--- config.mk ---
export PLATFORM = ihp-sg13g2
export DESIGN_NAME = ahb_master_arb_flat
export DESIGN_NICKNAME = d
export VERILOG_FILES = /design/src/rtl/ahb_master_arb_if.sv /design/src/rtl/ahb_master_arb.sv /design/src/flat_wrapper.sv
export SDC_FILE = /design/constraint.sdc
export NUM_CORES = 1
export LEC_CHECK = 0
export BUFFER_PORTS_ARGS = -buffer_cell sg13g2_buf_2
export CAP_MARGIN = 25
export CORE_AREA = 20 20 190 193
export DETAILED_ROUTE_END_ITERATION = 10
export DIE_AREA = 0 0 210 213
export SLEW_MARGIN = 15
export SYNTH_ARGS = -nofsm -noshare
export SYNTH_HDL_FRONTEND = slang
export SYNTH_SLANG_ARGS = --single-unit
--- constraint.sdc ---
create_clock -name clk -period 1 [get_ports clk]
set_input_delay 0 -clock clk [delete_from_list [all_inputs] [get_ports clk]]
set_output_delay 0 -clock clk [all_outputs]
set_load 0.01 [all_outputs]
--- src/rtl/ahb_master_arb_if.sv ---
// rtl/ahb_master_arb_if.sv - bundled master-side, slave-side and handshake signals of the two-master arbiter
interface ahb_master_arb_if #(
    parameter int ADDR_W = 64,
    parameter int DATA_W = 64
);
    logic              m0_bus_req;
    logic              m0_bus_ack;
    logic [ADDR_W-1:0] m0_haddr;
    logic              m0_hwrite;
    logic [2:0]        m0_hsize;
    logic [2:0]        m0_hburst;
    logic [1:0]        m0_htrans;
    logic              m0_hmastlock;
    logic [DATA_W-1:0] m0_hwdata;
    logic              m0_hready;
    logic              m0_hresp;
    logic [DATA_W-1:0] m0_hrdata;

    logic              m1_bus_req;
    logic              m1_bus_ack;
    logic [ADDR_W-1:0] m1_haddr;
    logic              m1_hwrite;
    logic [2:0]        m1_hsize;
    logic [2:0]        m1_hburst;
    logic [1:0]        m1_htrans;
    logic              m1_hmastlock;
    logic [DATA_W-1:0] m1_hwdata;
    logic              m1_hready;
    logic              m1_hresp;
    logic [DATA_W-1:0] m1_hrdata;

    logic [ADDR_W-1:0] haddr;
    logic              hwrite;
    logic [2:0]        hsize;
    logic [2:0]        hburst;
    logic [1:0]        htrans;
    logic              hmastlock;
    logic [DATA_W-1:0] hwdata;
    logic              hready;
    logic              hresp;
    logic [DATA_W-1:0] hrdata;

    // The arbiter sits behind the slave modport; masters and the SoC slave port use the master view.
    modport slave (
        input  m0_bus_req, m0_haddr, m0_hwrite, m0_hsize, m0_hburst, m0_htrans, m0_hmastlock, m0_hwdata,
        output m0_bus_ack, m0_hready, m0_hresp, m0_hrdata,
        input  m1_bus_req, m1_haddr, m1_hwrite, m1_hsize, m1_hburst, m1_htrans, m1_hmastlock, m1_hwdata,
        output m1_bus_ack, m1_hready, m1_hresp, m1_hrdata,
        output haddr, hwrite, hsize, hburst, htrans, hmastlock, hwdata,
        input  hready, hresp, hrdata
    );

    modport master (
        output m0_bus_req, m0_haddr, m0_hwrite, m0_hsize, m0_hburst, m0_htrans, m0_hmastlock, m0_hwdata,
        input  m0_bus_ack, m0_hready, m0_hresp, m0_hrdata,
        output m1_bus_req, m1_haddr, m1_hwrite, m1_hsize, m1_hburst, m1_htrans, m1_hmastlock, m1_hwdata,
        input  m1_bus_ack, m1_hready, m1_hresp, m1_hrdata,
        input  haddr, hwrite, hsize, hburst, htrans, hmastlock, hwdata,
        output hready, hresp, hrdata
    );
endinterface

--- src/rtl/ahb_master_arb.sv ---
// rtl/ahb_master_arb.sv - two-master AHB-Lite arbiter with lock-aware, non-preemptive ownership
module ahb_master_arb #(
    parameter int ADDR_W = 64,
    parameter int DATA_W = 64,
    parameter bit RR_EN  = 1'b1
) (
    input  logic               clk,
    input  logic               hreset_n,
    ahb_master_arb_if.slave    bus
);

    typedef enum logic [1:0] {
        OWN_NONE = 2'd0,
        OWN_M0   = 2'd1,
        OWN_M1   = 2'd2
    } owner_e;

    owner_e owner_q;
    owner_e owner_d;
    owner_e last_q;
    owner_e last_d;
    owner_e dp_id_q;
    owner_e winner;
    logic   dp_valid_q;
    logic   rel_m0;
    logic   rel_m1;
    logic   arbitrate;

    logic [ADDR_W-1:0] haddr_mux;
    logic              hwrite_mux;
    logic [2:0]        hsize_mux;
    logic [2:0]        hburst_mux;
    logic [1:0]        htrans_mux;
    logic              hmastlock_mux;
    logic [DATA_W-1:0] hwdata_mux;

    // A master may only let go at an idle, unlocked, completed transfer boundary.
    assign rel_m0 = !bus.m0_bus_req && (bus.m0_htrans == 2'b00) && !bus.m0_hmastlock && bus.hready;
    assign rel_m1 = !bus.m1_bus_req && (bus.m1_htrans == 2'b00) && !bus.m1_hmastlock && bus.hready;

    always_comb begin
        winner = OWN_NONE;
        if (bus.m0_bus_req && bus.m1_bus_req) begin
            winner = (RR_EN && (last_q == OWN_M0)) ? OWN_M1 : OWN_M0;
        end else if (bus.m0_bus_req) begin
            winner = OWN_M0;
        end else if (bus.m1_bus_req) begin
            winner = OWN_M1;
        end
    end

    always_comb begin
        owner_d   = owner_q;
        last_d    = last_q;
        arbitrate = 1'b0;
        case (owner_q)
            OWN_NONE: arbitrate = 1'b1;
            OWN_M0:   arbitrate = rel_m0;
            OWN_M1:   arbitrate = rel_m1;
            default:  arbitrate = 1'b1;
        endcase
        // Release and re-grant share one edge, so a waiting master takes over with no dead cycle.
        if (arbitrate) begin
            owner_d = winner;
            if (winner != OWN_NONE) begin
                last_d = winner;
            end
        end
    end

    always_ff @(posedge clk or negedge hreset_n) begin
        if (!hreset_n) begin
            owner_q    <= OWN_NONE;
            last_q     <= OWN_M1;
            dp_valid_q <= 1'b0;
            dp_id_q    <= OWN_M0;
        end else begin
            owner_q <= owner_d;
            last_q  <= last_d;
            if (bus.hready) begin
                dp_valid_q <= (owner_q != OWN_NONE) && htrans_mux[1];
                dp_id_q    <= owner_q;
            end
        end
    end

    always_comb begin
        haddr_mux     = '0;
        hwrite_mux    = 1'b0;
        hsize_mux     = 3'b000;
        hburst_mux    = 3'b000;
        htrans_mux    = 2'b00;
        hmastlock_mux = 1'b0;
        case (owner_q)
            OWN_M0: begin
                haddr_mux     = bus.m0_haddr;
                hwrite_mux    = bus.m0_hwrite;
                hsize_mux     = bus.m0_hsize;
                hburst_mux    = bus.m0_hburst;
                htrans_mux    = bus.m0_htrans;
                hmastlock_mux = bus.m0_hmastlock;
            end
            OWN_M1: begin
                haddr_mux     = bus.m1_haddr;
                hwrite_mux    = bus.m1_hwrite;
                hsize_mux     = bus.m1_hsize;
                hburst_mux    = bus.m1_hburst;
                htrans_mux    = bus.m1_htrans;
                hmastlock_mux = bus.m1_hmastlock;
            end
            default: begin
                haddr_mux     = '0;
                hwrite_mux    = 1'b0;
                hsize_mux     = 3'b000;
                hburst_mux    = 3'b000;
                htrans_mux    = 2'b00;
                hmastlock_mux = 1'b0;
            end
        endcase
    end

    always_comb begin
        hwdata_mux = '0;
        if (dp_valid_q && (dp_id_q == OWN_M0)) begin
            hwdata_mux = bus.m0_hwdata;
        end else if (dp_valid_q && (dp_id_q == OWN_M1)) begin
            hwdata_mux = bus.m1_hwdata;
        end
    end

    assign bus.haddr     = haddr_mux;
    assign bus.hwrite    = hwrite_mux;
    assign bus.hsize     = hsize_mux;
    assign bus.hburst    = hburst_mux;
    assign bus.htrans    = htrans_mux;
    assign bus.hmastlock = hmastlock_mux;
    assign bus.hwdata    = hwdata_mux;

    assign bus.m0_bus_ack = (owner_q == OWN_M0);
    assign bus.m1_bus_ack = (owner_q == OWN_M1);

    assign bus.m0_hready = bus.hready;
    assign bus.m1_hready = bus.hready;
    assign bus.m0_hrdata = bus.hrdata;
    assign bus.m1_hrdata = bus.hrdata;

    // Only the data-phase owner sees an error; the bystander always reads OKAY.
    assign bus.m0_hresp = dp_valid_q && (dp_id_q == OWN_M0) && bus.hresp;
    assign bus.m1_hresp = dp_valid_q && (dp_id_q == OWN_M1) && bus.hresp;

endmodule

--- src/flat_wrapper.sv ---
// flat-port wrapper written by rule: the top's interface ports become plain ports
module ahb_master_arb_flat 
#(
    parameter int ADDR_W = 64,
    parameter int DATA_W = 64,
    parameter bit RR_EN  = 1'b1
)
  (clk, hreset_n, bus_m0_bus_req, bus_m0_haddr, bus_m0_hwrite, bus_m0_hsize, bus_m0_hburst, bus_m0_htrans, bus_m0_hmastlock, bus_m0_hwdata, bus_m0_bus_ack, bus_m0_hready, bus_m0_hresp, bus_m0_hrdata, bus_m1_bus_req, bus_m1_haddr, bus_m1_hwrite, bus_m1_hsize, bus_m1_hburst, bus_m1_htrans, bus_m1_hmastlock, bus_m1_hwdata, bus_m1_bus_ack, bus_m1_hready, bus_m1_hresp, bus_m1_hrdata, bus_haddr, bus_hwrite, bus_hsize, bus_hburst, bus_htrans, bus_hmastlock, bus_hwdata, bus_hready, bus_hresp, bus_hrdata);
  ahb_master_arb_if #(.ADDR_W(ADDR_W), .DATA_W(DATA_W)) bus_i ();
  input  logic clk;
  input  logic hreset_n;
  input wire logic [$bits(bus_i.m0_bus_req)-1:0] bus_m0_bus_req;
  input wire logic [$bits(bus_i.m0_haddr)-1:0] bus_m0_haddr;
  input wire logic [$bits(bus_i.m0_hwrite)-1:0] bus_m0_hwrite;
  input wire logic [$bits(bus_i.m0_hsize)-1:0] bus_m0_hsize;
  input wire logic [$bits(bus_i.m0_hburst)-1:0] bus_m0_hburst;
  input wire logic [$bits(bus_i.m0_htrans)-1:0] bus_m0_htrans;
  input wire logic [$bits(bus_i.m0_hmastlock)-1:0] bus_m0_hmastlock;
  input wire logic [$bits(bus_i.m0_hwdata)-1:0] bus_m0_hwdata;
  output wire logic [$bits(bus_i.m0_bus_ack)-1:0] bus_m0_bus_ack;
  output wire logic [$bits(bus_i.m0_hready)-1:0] bus_m0_hready;
  output wire logic [$bits(bus_i.m0_hresp)-1:0] bus_m0_hresp;
  output wire logic [$bits(bus_i.m0_hrdata)-1:0] bus_m0_hrdata;
  input wire logic [$bits(bus_i.m1_bus_req)-1:0] bus_m1_bus_req;
  input wire logic [$bits(bus_i.m1_haddr)-1:0] bus_m1_haddr;
  input wire logic [$bits(bus_i.m1_hwrite)-1:0] bus_m1_hwrite;
  input wire logic [$bits(bus_i.m1_hsize)-1:0] bus_m1_hsize;
  input wire logic [$bits(bus_i.m1_hburst)-1:0] bus_m1_hburst;
  input wire logic [$bits(bus_i.m1_htrans)-1:0] bus_m1_htrans;
  input wire logic [$bits(bus_i.m1_hmastlock)-1:0] bus_m1_hmastlock;
  input wire logic [$bits(bus_i.m1_hwdata)-1:0] bus_m1_hwdata;
  output wire logic [$bits(bus_i.m1_bus_ack)-1:0] bus_m1_bus_ack;
  output wire logic [$bits(bus_i.m1_hready)-1:0] bus_m1_hready;
  output wire logic [$bits(bus_i.m1_hresp)-1:0] bus_m1_hresp;
  output wire logic [$bits(bus_i.m1_hrdata)-1:0] bus_m1_hrdata;
  output wire logic [$bits(bus_i.haddr)-1:0] bus_haddr;
  output wire logic [$bits(bus_i.hwrite)-1:0] bus_hwrite;
  output wire logic [$bits(bus_i.hsize)-1:0] bus_hsize;
  output wire logic [$bits(bus_i.hburst)-1:0] bus_hburst;
  output wire logic [$bits(bus_i.htrans)-1:0] bus_htrans;
  output wire logic [$bits(bus_i.hmastlock)-1:0] bus_hmastlock;
  output wire logic [$bits(bus_i.hwdata)-1:0] bus_hwdata;
  input wire logic [$bits(bus_i.hready)-1:0] bus_hready;
  input wire logic [$bits(bus_i.hresp)-1:0] bus_hresp;
  input wire logic [$bits(bus_i.hrdata)-1:0] bus_hrdata;
  assign bus_i.m0_bus_req = bus_m0_bus_req;
  assign bus_i.m0_haddr = bus_m0_haddr;
  assign bus_i.m0_hwrite = bus_m0_hwrite;
  assign bus_i.m0_hsize = bus_m0_hsize;
  assign bus_i.m0_hburst = bus_m0_hburst;
  assign bus_i.m0_htrans = bus_m0_htrans;
  assign bus_i.m0_hmastlock = bus_m0_hmastlock;
  assign bus_i.m0_hwdata = bus_m0_hwdata;
  assign bus_m0_bus_ack = bus_i.m0_bus_ack;
  assign bus_m0_hready = bus_i.m0_hready;
  assign bus_m0_hresp = bus_i.m0_hresp;
  assign bus_m0_hrdata = bus_i.m0_hrdata;
  assign bus_i.m1_bus_req = bus_m1_bus_req;
  assign bus_i.m1_haddr = bus_m1_haddr;
  assign bus_i.m1_hwrite = bus_m1_hwrite;
  assign bus_i.m1_hsize = bus_m1_hsize;
  assign bus_i.m1_hburst = bus_m1_hburst;
  assign bus_i.m1_htrans = bus_m1_htrans;
  assign bus_i.m1_hmastlock = bus_m1_hmastlock;
  assign bus_i.m1_hwdata = bus_m1_hwdata;
  assign bus_m1_bus_ack = bus_i.m1_bus_ack;
  assign bus_m1_hready = bus_i.m1_hready;
  assign bus_m1_hresp = bus_i.m1_hresp;
  assign bus_m1_hrdata = bus_i.m1_hrdata;
  assign bus_haddr = bus_i.haddr;
  assign bus_hwrite = bus_i.hwrite;
  assign bus_hsize = bus_i.hsize;
  assign bus_hburst = bus_i.hburst;
  assign bus_htrans = bus_i.htrans;
  assign bus_hmastlock = bus_i.hmastlock;
  assign bus_hwdata = bus_i.hwdata;
  assign bus_i.hready = bus_hready;
  assign bus_i.hresp = bus_hresp;
  assign bus_i.hrdata = bus_hrdata;
  ahb_master_arb #(.ADDR_W(ADDR_W), .DATA_W(DATA_W), .RR_EN(RR_EN)) u_core (.clk(clk), .hreset_n(hreset_n), .bus(bus_i));
endmodule
==> impl_metrics.tcl, run 1 <==
set metrics [dict create \
    synth_top_area_cell "a22oi_1" \
    powerDensity_nw_per_um2 798.8 \
    worstSkewPairLatency_ns 0.12 \
    design_area_um2 7889 \
    clock-root-buffer "buf_8" \
    grt_pass1_wl_um 35320 \
    drv_fanout 0 \
    cts_max_path_buffers 2 \
    dr_wl_metal3_um 14240 \
    crit_fanout 8 \
    seqPwrFrac_pct 9.5 \
    cts_num_sinks 7 \
    drive_gt1_share_pct 59.05 \
    peakVddDrop_uv 14380 \
    nNetsFinal 1165 \
    gp_congestion 0.6720 \
    final_core_utilization_pct 27.37 \
    fin_crit_ns 0.9883 \
    ys.flop_type "dfrbpq_1" \
    min_path_cells 0 \
    ys_seq_area_share_pct 8.355 \
    startpoint_type "register" \
    power_frac_comb_pct 85.7 \
    syn_area_per_cell_um2 8.616 \
    setup_viol 0 \
    rows 45 \
    synth.area.top_cells "a22oi_1 (36%), buf_1 (26%), inv_1 (19%)" \
    io_pins 618 \
    slew_headroom_pct 91.50 \
    avgViaCountPerCell 5.051 \
    required_ns 1.00 \
    r2r_cells 6 \
    ys_seq_elements 7 \
    place_ws_ns 0.01362 \
    numCtsBuffers 3 \
    grt_setup_unrepaired "yes" \
    grt_max_degree 9 \
    die_area_um2 44730 \
    totalPowerFinal_uw 6302 \
    critPathKind "reg2out" \
    first_pass_iters 4 \
    vias 4132 \
    grt_pass1_vias 4220 \
    placed_area_um2 7425 \
    start_util_pct 14.26 \
    ys_area_um2 4104 \
    drtIter0Drc 151 \
    n_fill_cell 2055 \
    finalWorstSetupSlack_ns 0.01166 \
    route.detailed.drc 0 \
    dp_hpwl_um 23990 \
    gr-total-overflow 0 \
    syn_nets 823 \
    diodes 0 \
    h-tree-depth 1 \
    clk_pin_slew_worst_paths_ns 0.02 \
    hold_violations 0 \
    io_buffers 425 \
    syn_to_final_growth_pct 91.96 \
    period_share_pct 98.83 \
    p_int_uw 3547 \
    clkPwrFrac_pct 4.8 \
    slew_violations 0 \
    core_area_um2 28820 \
    outcome "complete, no violations" \
    ant_nets 0 \
    cap_violations 0 \
    p_leak_uw 1.366 \
    swShare_pct 43.69 \
    dr_wl_metal4_um 702 \
    syn_area_um2 4110 \
    yosysWarnings 1 \
    cts_tree "built" \
    synthCells 477 \
    switchingPower_uw 2753 \
    worst_pin_slew_ns 0.2131 \
    post_synth_num_cell_types 19 \
    fp.dieW_um 210 \
    yosysTopAreaCellShare_pct 36.48 \
    grt_util_all_layers_pct 7.230 \
    wirelength_um 26330 \
    hold_buffers 0 \
    endpoint_kind "output pin" \
    finClkSkew_ns 0.00007007 \
    well_tap_count 0 \
    die_h_um 213 \
    fmax_ghz 1.012 \
    hold_path_class "in2out" \
    wire_per_inst_um 32.19 \
    crit_arrival_ns 0.99 \
    wl_metal2_um 11280 \
    antenna_found_initial 0 \
]
what timing repair did:
item | CTS | global route
resized for setup | 19 | 37
pin swaps | 1 | 9
setup buffers | 2 | 9
hold endpoints to repair | 0 | 0
setup endpoints to repair | 103 | 126
worst max-delay path, stage by stage (launching register included):
cell	delay (ns)
dfrbpq_2	0.19
inv_2	0.03
nor3_2	0.13
buf_2	0.12
buf_8	0.08
buf_8	0.07
buf_16	0.07
a22oi_1	0.05
inv_1	0.04
buf_2	0.09
registers in the layout, summed over array words and instances, names as in the netlist:
register	cells
u_core.dp_id_q	2
u_core.last_q	2
u_core.owner_q	2
u_core.dp_valid_q	1
final timing paths:
| path | start | to | slack (ns) |
|---|---|---|---|
| min | bus_hrdata[1] | bus_m1_hrdata[1] | 0.00001 |
| min reg2reg | u_core.dp_id_q[0] | u_core.dp_id_q[0] | 0.32 |
| max in group asynchronous | hreset_n | u_core.dp_id_q[0] | 0.86 |
| max reg2reg | u_core.owner_q[0] | u_core.last_q[1] | 0.08 |
| min in group asynchronous | hreset_n | u_core.owner_q[0] | 0.12 |
| max | u_core.dp_valid_q | bus_hwdata[46] | 0.01 |
cell usage in the layout (no fill, tap or decap), drive strengths merged:
cell,count
nand2b,4
mux2,3
o21ai,6
nand3b,1
a21oi,3
and2,2
a22oi,138
or3,1
nor2,2
nor3,1
dfrbpq,7
nor2b,1
nand3,2
buf,500
nand2,2
nor4,1
and3,1
inv,143
stage by stage:
step           std cells  hold slack [ns]  TNS (ns)
3_5_place_dp         803       0.00005596         0
3_3_place_gp         803       0.00005596         0
4_1_cts              809       0.00005596  -0.08416
2_1_floorplan        477          0.06692         0
5_1_grt              818        0.0001238    -2.435
6_report             818       0.00001106         0
area by class of cell:
class	count	area, µm²	share of cell area [%]
timing repair buffer	497	4861	61.61
multi-input combinational	168	1823	23.11
clock buffer	3	70.76	0.8970
sequential	7	348.4	4.416
clock inverter	1	5.443	0.06900
inverter	142	780.2	9.890
power by group through the flow:
stage / Clock (µW) / Sequential (µW) / Combinational (µW)
2_1_floorplan: 0 / 575 / 2330
3_3_place_gp: 0 / 587 / 4730
3_5_place_dp: 0 / 591 / 4740
4_1_cts: 309 / 591 / 4890
5_1_grt: 323 / 614 / 5840
6_report: 302 / 598 / 5400
cells in the mapped netlist (2+ instances only):
master and n:
buf_2 12, a21oi_1 3, and2_1 2, nand2_1 2
nor2_1 2, dfrbpq_1 7, nand2b_1 4, o21ai_1 6
buf_1 148, a22oi_1 138, inv_1 142, mux2_1 3
nand3_1 2
per-layer routing:
layer,track usage (%),share of wire [%],vias up
Metal1,-,-,2120
Metal2,14.31,43,1901
Metal3,14.20,54,107
Metal4,0.1809,2.7,4
Metal5,0.1164,0.40,-
cells by family (layout without fill, tap and decap cells):
kind of cell / Yosys count / in the layout / synth area share (%)
and+or+nand+nor: 18 / 18 / 4.200
DFF: 7 / 7 / 8.355
AOI/OAI and AO/OA: 147 / 147 / 38.46
muxes: 3 / 3 / 1.326
buffers and inverters: 302 / 643 / 47.65
(Power assumes the default switching activity.)
==> run 2, diff against run 1 <==
--- a/config.mk
+++ b/config.mk
@@ -5,11 +5,12 @@
 export SDC_FILE = /design/constraint.sdc
 export NUM_CORES = 1
 export LEC_CHECK = 0
+export ABC_AREA = 1
 export BUFFER_PORTS_ARGS = -buffer_cell sg13g2_buf_2
 export CAP_MARGIN = 25
-export CORE_AREA = 20 20 190 193
+export CORE_AREA = 20 20 194 197
 export DETAILED_ROUTE_END_ITERATION = 10
-export DIE_AREA = 0 0 210 213
+export DIE_AREA = 0 0 214 217
 export SLEW_MARGIN = 15
 export SYNTH_ARGS = -nofsm -noshare
 export SYNTH_HDL_FRONTEND = slang
==> run 2 against run 1 <==
Via count up 15%. Sequential cell count unchanged. Maximum frequency is 0.31% higher. First-iteration DRC count grew 6.0%. Critical path type unchanged. Critical endpoint is now bus_hwdata[61]. Highest routed layer unchanged.
==> impl_metrics.tcl, run 2 <==
set metrics [dict create \
    n_fill_cell 2171 \
    die_area_um2 46440 \
    wire_per_inst_um 29.98 \
    dp_hpwl_um 26170 \
    cap_violations 0 \
    cpMaxStageDelayCell "dfrbpq_2" \
    numCtsBuffers 3 \
    drtIter0Drc 160 \
    powerDensity_nw_per_um2 722.7 \
    gp_congestion 0.6608 \
    crit_arrival_ns 0.99 \
    endpoint_kind "output pin" \
    avgViaCountPerCell 4.938 \
    grt_util_all_layers_pct 7.471 \
    io_pins 618 \
    syn_to_final_growth_pct 69.04 \
    synth_top_area_cell "o21ai_1" \
    peakVddDrop_uv 10640 \
    seqPwrFrac_pct 9.7 \
    syn_area_per_cell_um2 8.386 \
    antenna_found_initial 0 \
    fin_crit_ns 0.9853 \
    clock-root-buffer "buf_8" \
    cpMostUsedCell "buf_8" \
    cp_cell_sequence "inv_4 -> nand3b_1 -> buf_8 -> buf_8 -> o21ai_1 -> buf_2" \
    synthTopCellsByCount "nand2_1 (147), inv_1 (144), o21ai_1 (138), buf_1 (130), buf_8 (18)" \
    startpoint_type "register" \
    fmax_ghz 1.015 \
    drv_fanout 0 \
    cpPeakStageDelay_ns 0.19 \
    switchingPower_uw 2905 \
    reg.largest.list "u_core.dp_id_q x2, u_core.last_q x2, u_core.owner_q x2" \
    vias 4755 \
    nNetsFinal 1310 \
    hold_violations 0 \
    placed_area_um2 8207 \
    final_core_utilization_pct 29.19 \
    ant_nets 0 \
    yosysWarnings 1 \
    syn_nets 968 \
    first_pass_iters 4 \
    cts_tree "built" \
    seq_area_um2 352.0 \
    yosysTopAreaCellShare_pct 24.00 \
    syn_area_um2 5216 \
    outcome "complete, no violations" \
    grt_pass1_wl_um 37940 \
    crit_fanout 4 \
    worst_pin_slew_ns 0.2038 \
    grt_pass1_vias 4748 \
    design_area_um2 8818 \
    rows 46 \
    ys_seq_area_share_pct 6.574 \
    io_buffers 425 \
    core_area_um2 30210 \
    well_tap_count 0 \
    grt_setup_unrepaired "yes" \
    cts_num_sinks 7 \
    power_frac_comb_pct 85.6 \
    hold_path_class "in2out" \
    multi_input_area_um2 2544 \
    p_int_uw 3466 \
    critPathKind "reg2out" \
    post_synth_num_cell_types 19 \
    crit_family "buffers and inverters" \
    drive_gt1_share_pct 51.40 \
    layout_commonest_cell "buf_2" \
    hold_buffers 0 \
    gr-total-overflow 0 \
    totalPowerFinal_uw 6372 \
    hold_ws_ns 0.00001359 \
    finClkSkew_ns 0.0006838 \
    cts_max_path_buffers 2 \
    fp.dieW_um 214 \
    p_leak_uw 1.396 \
    start_util_pct 17.27 \
    slew_headroom_pct 91.87 \
    route.detailed.drc 0 \
    swShare_pct 45.59 \
    synth.most_common_cell "nand2_1" \
    h-tree-depth 1 \
    grt_max_degree 9 \
    wirelength_um 28870 \
    period_share_pct 98.53 \
    final_cell_mix "buf_2 (437), inv_1 (144), nand2_1 (142), o21ai_1 (138), buf_1 (25)" \
    die_h_um 217 \
    clk_pin_slew_worst_paths_ns 0.02 \
    ys_seq_elements 7 \
    slew_violations 0 \
    worstSkewPairLatency_ns 0.12 \
    synth.area.top_cells "o21ai_1 (24%), nand2_1 (20%), buf_1 (18%)" \
    setup_tns_ns 0 \
    synthCells 622 \
    path_buf_inv 4 \
    setup_viol 0 \
    diodes 0 \
    required_ns 1.00 \
    clkPwrFrac_pct 4.8 \
    ys.flop_type "dfrbpq_1" \
]
run 2: cell type report:
class / instances / area share, %
clock buffers: 3 / 0.8025
inverters: 147 / 9.444
clock inverters: 1 / 0.06173
flip-flops and latches: 7 / 3.992
multi-input cells: 307 / 28.85
repair buffers: 498 / 56.85
run 2: power groups by stage:
| stage | Clock (µW) | Combinational (µW) | Sequential [µW] |
|---|---|---|---|
| 2_1_floorplan | 0 | 2570 | 583 |
| 3_3_place_gp | 0 | 4830 | 590 |
| 3_5_place_dp | 0 | 4840 | 595 |
| 4_1_cts | 307 | 4990 | 603 |
| 5_1_grt | 319 | 5900 | 628 |
| 6_report | 303 | 5450 | 617 |
run 2: kinds of logic (layout without fill, tap and decap cells):
| group | Yosys count | in the layout | share of synthesized area (%) |
|---|---|---|---|
| AO/OA/AOI/OAI | 142 | 142 | 24.73 |
| buffers and inverters | 308 | 649 | 45.01 |
| flip-flops | 7 | 7 | 6.574 |
| AND/OR/NAND/NOR | 165 | 165 | 23.69 |
run 2: through the flow:
step	setup WS [ns]	std cells
floorplan	0.3221	622
global placement	0.09255	948
detailed placement	0.03180	948
CTS	0.006190	958
global route	-0.03346	963
finish	0.01469	963
run 2: metal layers:
layer | up-vias | wire [µm] | part of all wire (%) | track usage [%]
Metal5 | - | 7 | 0.024 | 0
Metal1 | 2407 | - | - | -
Metal3 | 82 | 15290 | 53 | 14.47
Metal4 | 2 | 718 | 2.5 | 0.1879
Metal2 | 2264 | 12860 | 45 | 15.22
run 2: final timing paths:
| kind | startpoint | end | slack [ns] | depth (start not counted) |
|---|---|---|---|---|
| hold / removal | bus_hrdata[19] | bus_m1_hrdata[19] | 0.00001 | 0 |
| setup reg to reg | u_core.owner_q[1] | u_core.last_q[0] | 0.16 | 8 |
| setup / recovery | u_core.dp_id_q[1] | bus_hwdata[61] | 0.01 | 6 |
| hold reg to reg | u_core.owner_q[0] | u_core.dp_id_q[0] | 0.29 | 1 |
| min in group asynchronous | hreset_n | u_core.dp_id_q[1] | 0.12 | 1 |
| max in group asynchronous | hreset_n | u_core.last_q[1] | 0.86 | 1 |
run 2: what timing repair did:
item,in CTS,in global routing
resized for setup,15,52
pin swaps,5,16
setup endpoints to repair,114,98
setup buffers,6,6
endpoints found under the hold margin,0,0
run 2: worst reg2reg max path, stage by stage, from the launching register on:
cell,delay [ns]
dfrbpq_2,0.18
inv_2,0.04
nand2_2,0.11
buf_1,0.10
inv_1,0.06
nand2_2,0.08
nand3_1,0.06
nand2_1,0.05
nand2_1,0.03
==> run 3, diff against run 2 <==
--- a/config.mk
+++ b/config.mk
@@ -11,6 +11,7 @@
 export CORE_AREA = 20 20 194 197
 export DETAILED_ROUTE_END_ITERATION = 10
 export DIE_AREA = 0 0 214 217
+export GPL_TIMING_DRIVEN = 0
 export SLEW_MARGIN = 15
 export SYNTH_ARGS = -nofsm -noshare
 export SYNTH_HDL_FRONTEND = slang
==> run 3 against run 2 <==
The flow now finishes with violations (negative setup slack). Clock-buffer cell count stayed put. Combinational power is 31% higher. Global-route usage is 2.1 points higher. Critical endpoint unchanged. Clock skew hardly changed. Worst hold slack better by 0.022 ns. Via count is 18% higher. Sequential share of layout area is 1.1 points lower. Setup slack worse by 0.031 ns. Core utilization is 11 points higher. Power is 26% higher. Wire length is 28% higher.
==> impl_metrics.tcl, run 3 (synthesis results as in run 2) <==
set metrics [dict create \
    peakVddDrop_uv 15400 \
    grt_pass1_wl_um 48350 \
    powerDensity_nw_per_um2 669.2 \
    syn_to_final_growth_pct 130.4 \
    die_area_um2 46440 \
    path_buf_inv 6 \
    fin_crit_ns 1.016 \
    route.detailed.drc 0 \
    grt_max_degree 9 \
    regToRegStartpoint "u_core.owner_q[1]" \
    fp.dieW_um 214 \
    core_area_um2 30210 \
    rows 46 \
    cpMaxStageDelayCell "dfrbpq_2" \
    vias 5608 \
    cap_violations 0 \
    n_fill_cell 2028 \
    drive_gt1_share_pct 55.53 \
    cpPeakStageDelay_ns 0.18 \
    h-tree-depth 1 \
    grt_setup_unrepaired "yes" \
    fmax_ghz 0.9842 \
    clk_pin_slew_worst_paths_ns 0.02 \
    final_cell_mix "buf_2 (560), buf_1 (159), inv_1 (144), o21ai_1 (138), nand2_1 (91)" \
    required_ns 1.00 \
    layout_commonest_cell "buf_2" \
    dr_wl_metal4_um 691 \
    well_tap_count 0 \
    hold_violations 0 \
    dp_hpwl_um 33550 \
    cts_num_sinks 7 \
    period_share_pct 101.6 \
    wirelength_um 36870 \
    antenna_found_initial 0 \
    cts_max_path_buffers 2 \
    io_pins 618 \
    numCtsBuffers 3 \
    worst_pin_slew_ns 0.1440 \
    design_area_um2 12020 \
    start_util_pct 17.27 \
    violations "negative setup slack" \
    wire_per_inst_um 29.76 \
    setup_viol 1 \
    grt_util_all_layers_pct 9.606 \
    finalWorstSetupSlack_ns -0.01610 \
    reg.largest.list "u_core.dp_id_q x2, u_core.last_q x2, u_core.owner_q x2" \
    diodes 0 \
    finClkSkew_ns 0.0005941 \
    slew_headroom_pct 94.26 \
    drtIter0Drc 230 \
    crit_family "buffers and inverters" \
    gr-total-overflow 0 \
    ant_nets 0 \
    final_core_utilization_pct 39.79 \
    drv_fanout 0 \
    p_leak_uw 1.249 \
    dr_wl_metal3_um 15990 \
    top_layer "Metal5" \
    endpoint_kind "output pin" \
    cp_cell_sequence "inv_2 -> nand3b_1 -> buf_2 -> buf_8 -> buf_16 -> buf_16 -> o21ai_1 -> buf_2" \
    first_pass_iters 4 \
    critPathKind "reg2out" \
    cts_tree "built" \
    startpoint_type "register" \
    slew_violations 0 \
    hold_path_class "in2reg" \
    clock-root-buffer "buf_8" \
    io_buffers 552 \
    die_h_um 217 \
    worstHoldStart "bus_hready" \
    crit_arrival_ns 1.02 \
    crit_fanout 8 \
    placed_area_um2 10440 \
    outcome "finished with violations" \
    gp_congestion 0.6504 \
    cp-startpoint "u_core.dp_id_q[1]" \
    worstSkewPairLatency_ns 0.12 \
    avgViaCountPerCell 4.526 \
    grt_pass1_vias 5501 \
    wl_metal2_um 20160 \
    nNetsFinal 1586 \
]
-- run 3: cell count changes in the layout (fill, tap and decap cells not counted), sizes merged --
cell  delta
buf    +276
-- run 3: power by group --
group	internal [µW]	switching (µW)
Sequential	562	50.2
Combinational	3800	3340
Clock	223	77.4
-- run 3: metrics by stage --
stage                     hold WS, ns  cells  setup slack (ns)  power (µW)   TNS, ns
after floorplan               0.06692    622            0.3221        3152         0
after global placement         0.1248   1174          0.008313        5849         0
after detailed placement       0.1247   1204           -0.5233        6075    -27.29
after CTS                     0.02327   1230          -0.07723        7268   -0.9905
after global routing          0.02246   1239          -0.07693        8539    -1.285
final                         0.02199   1239          -0.01610        8044  -0.01610
-- run 3: final cells by class --
| cell class | instances | area (µm²) | area share, % |
|---|---|---|---|
| timing repair buffer | 617 | 6327 | 52.63 |
| clock inverter | 1 | 5.443 | 0.04528 |
| buffer | 157 | 1704 | 14.17 |
| multi-input combinational | 307 | 2729 | 22.70 |
| inverter | 147 | 832.8 | 6.928 |
| clock buffer | 3 | 70.76 | 0.5887 |
| sequential | 7 | 352.0 | 2.928 |
-- run 3: per-layer routing --
metal   vias to the layer above  GRT usage [%]
Metal2                     2542          23.84
Metal4                        2         0.1879
Metal1                     2958              -
Metal3                      106          15.23
Metal5                        -        0.03024
-- run 3: repair_timing --
item,4_1_cts,5_1_grt
setup buffers,23,18
setup endpoints to repair,131,119
pin swaps,14,13
resized for setup,92,91
hold buffers,0,0
-- run 3: worst register-to-register path: cells and delay by family (launching register included) --
kind	cells	stage delay [ns]
simple gates	5	0.29
buf+inv	4	0.28
flops	1	0.19
-- run 3: final timing paths --
path,end,slack (ns),depth (start not counted)
min in group asynchronous,u_core.dp_id_q[1],0.12,1
min reg2reg,u_core.dp_id_q[0],0.29,1
max reg2reg,u_core.last_q[0],0.11,9
max in group asynchronous,u_core.last_q[0],0.86,1
min,u_core.dp_valid_q,0.02,2
max,bus_hwdata[61],-0.02,8
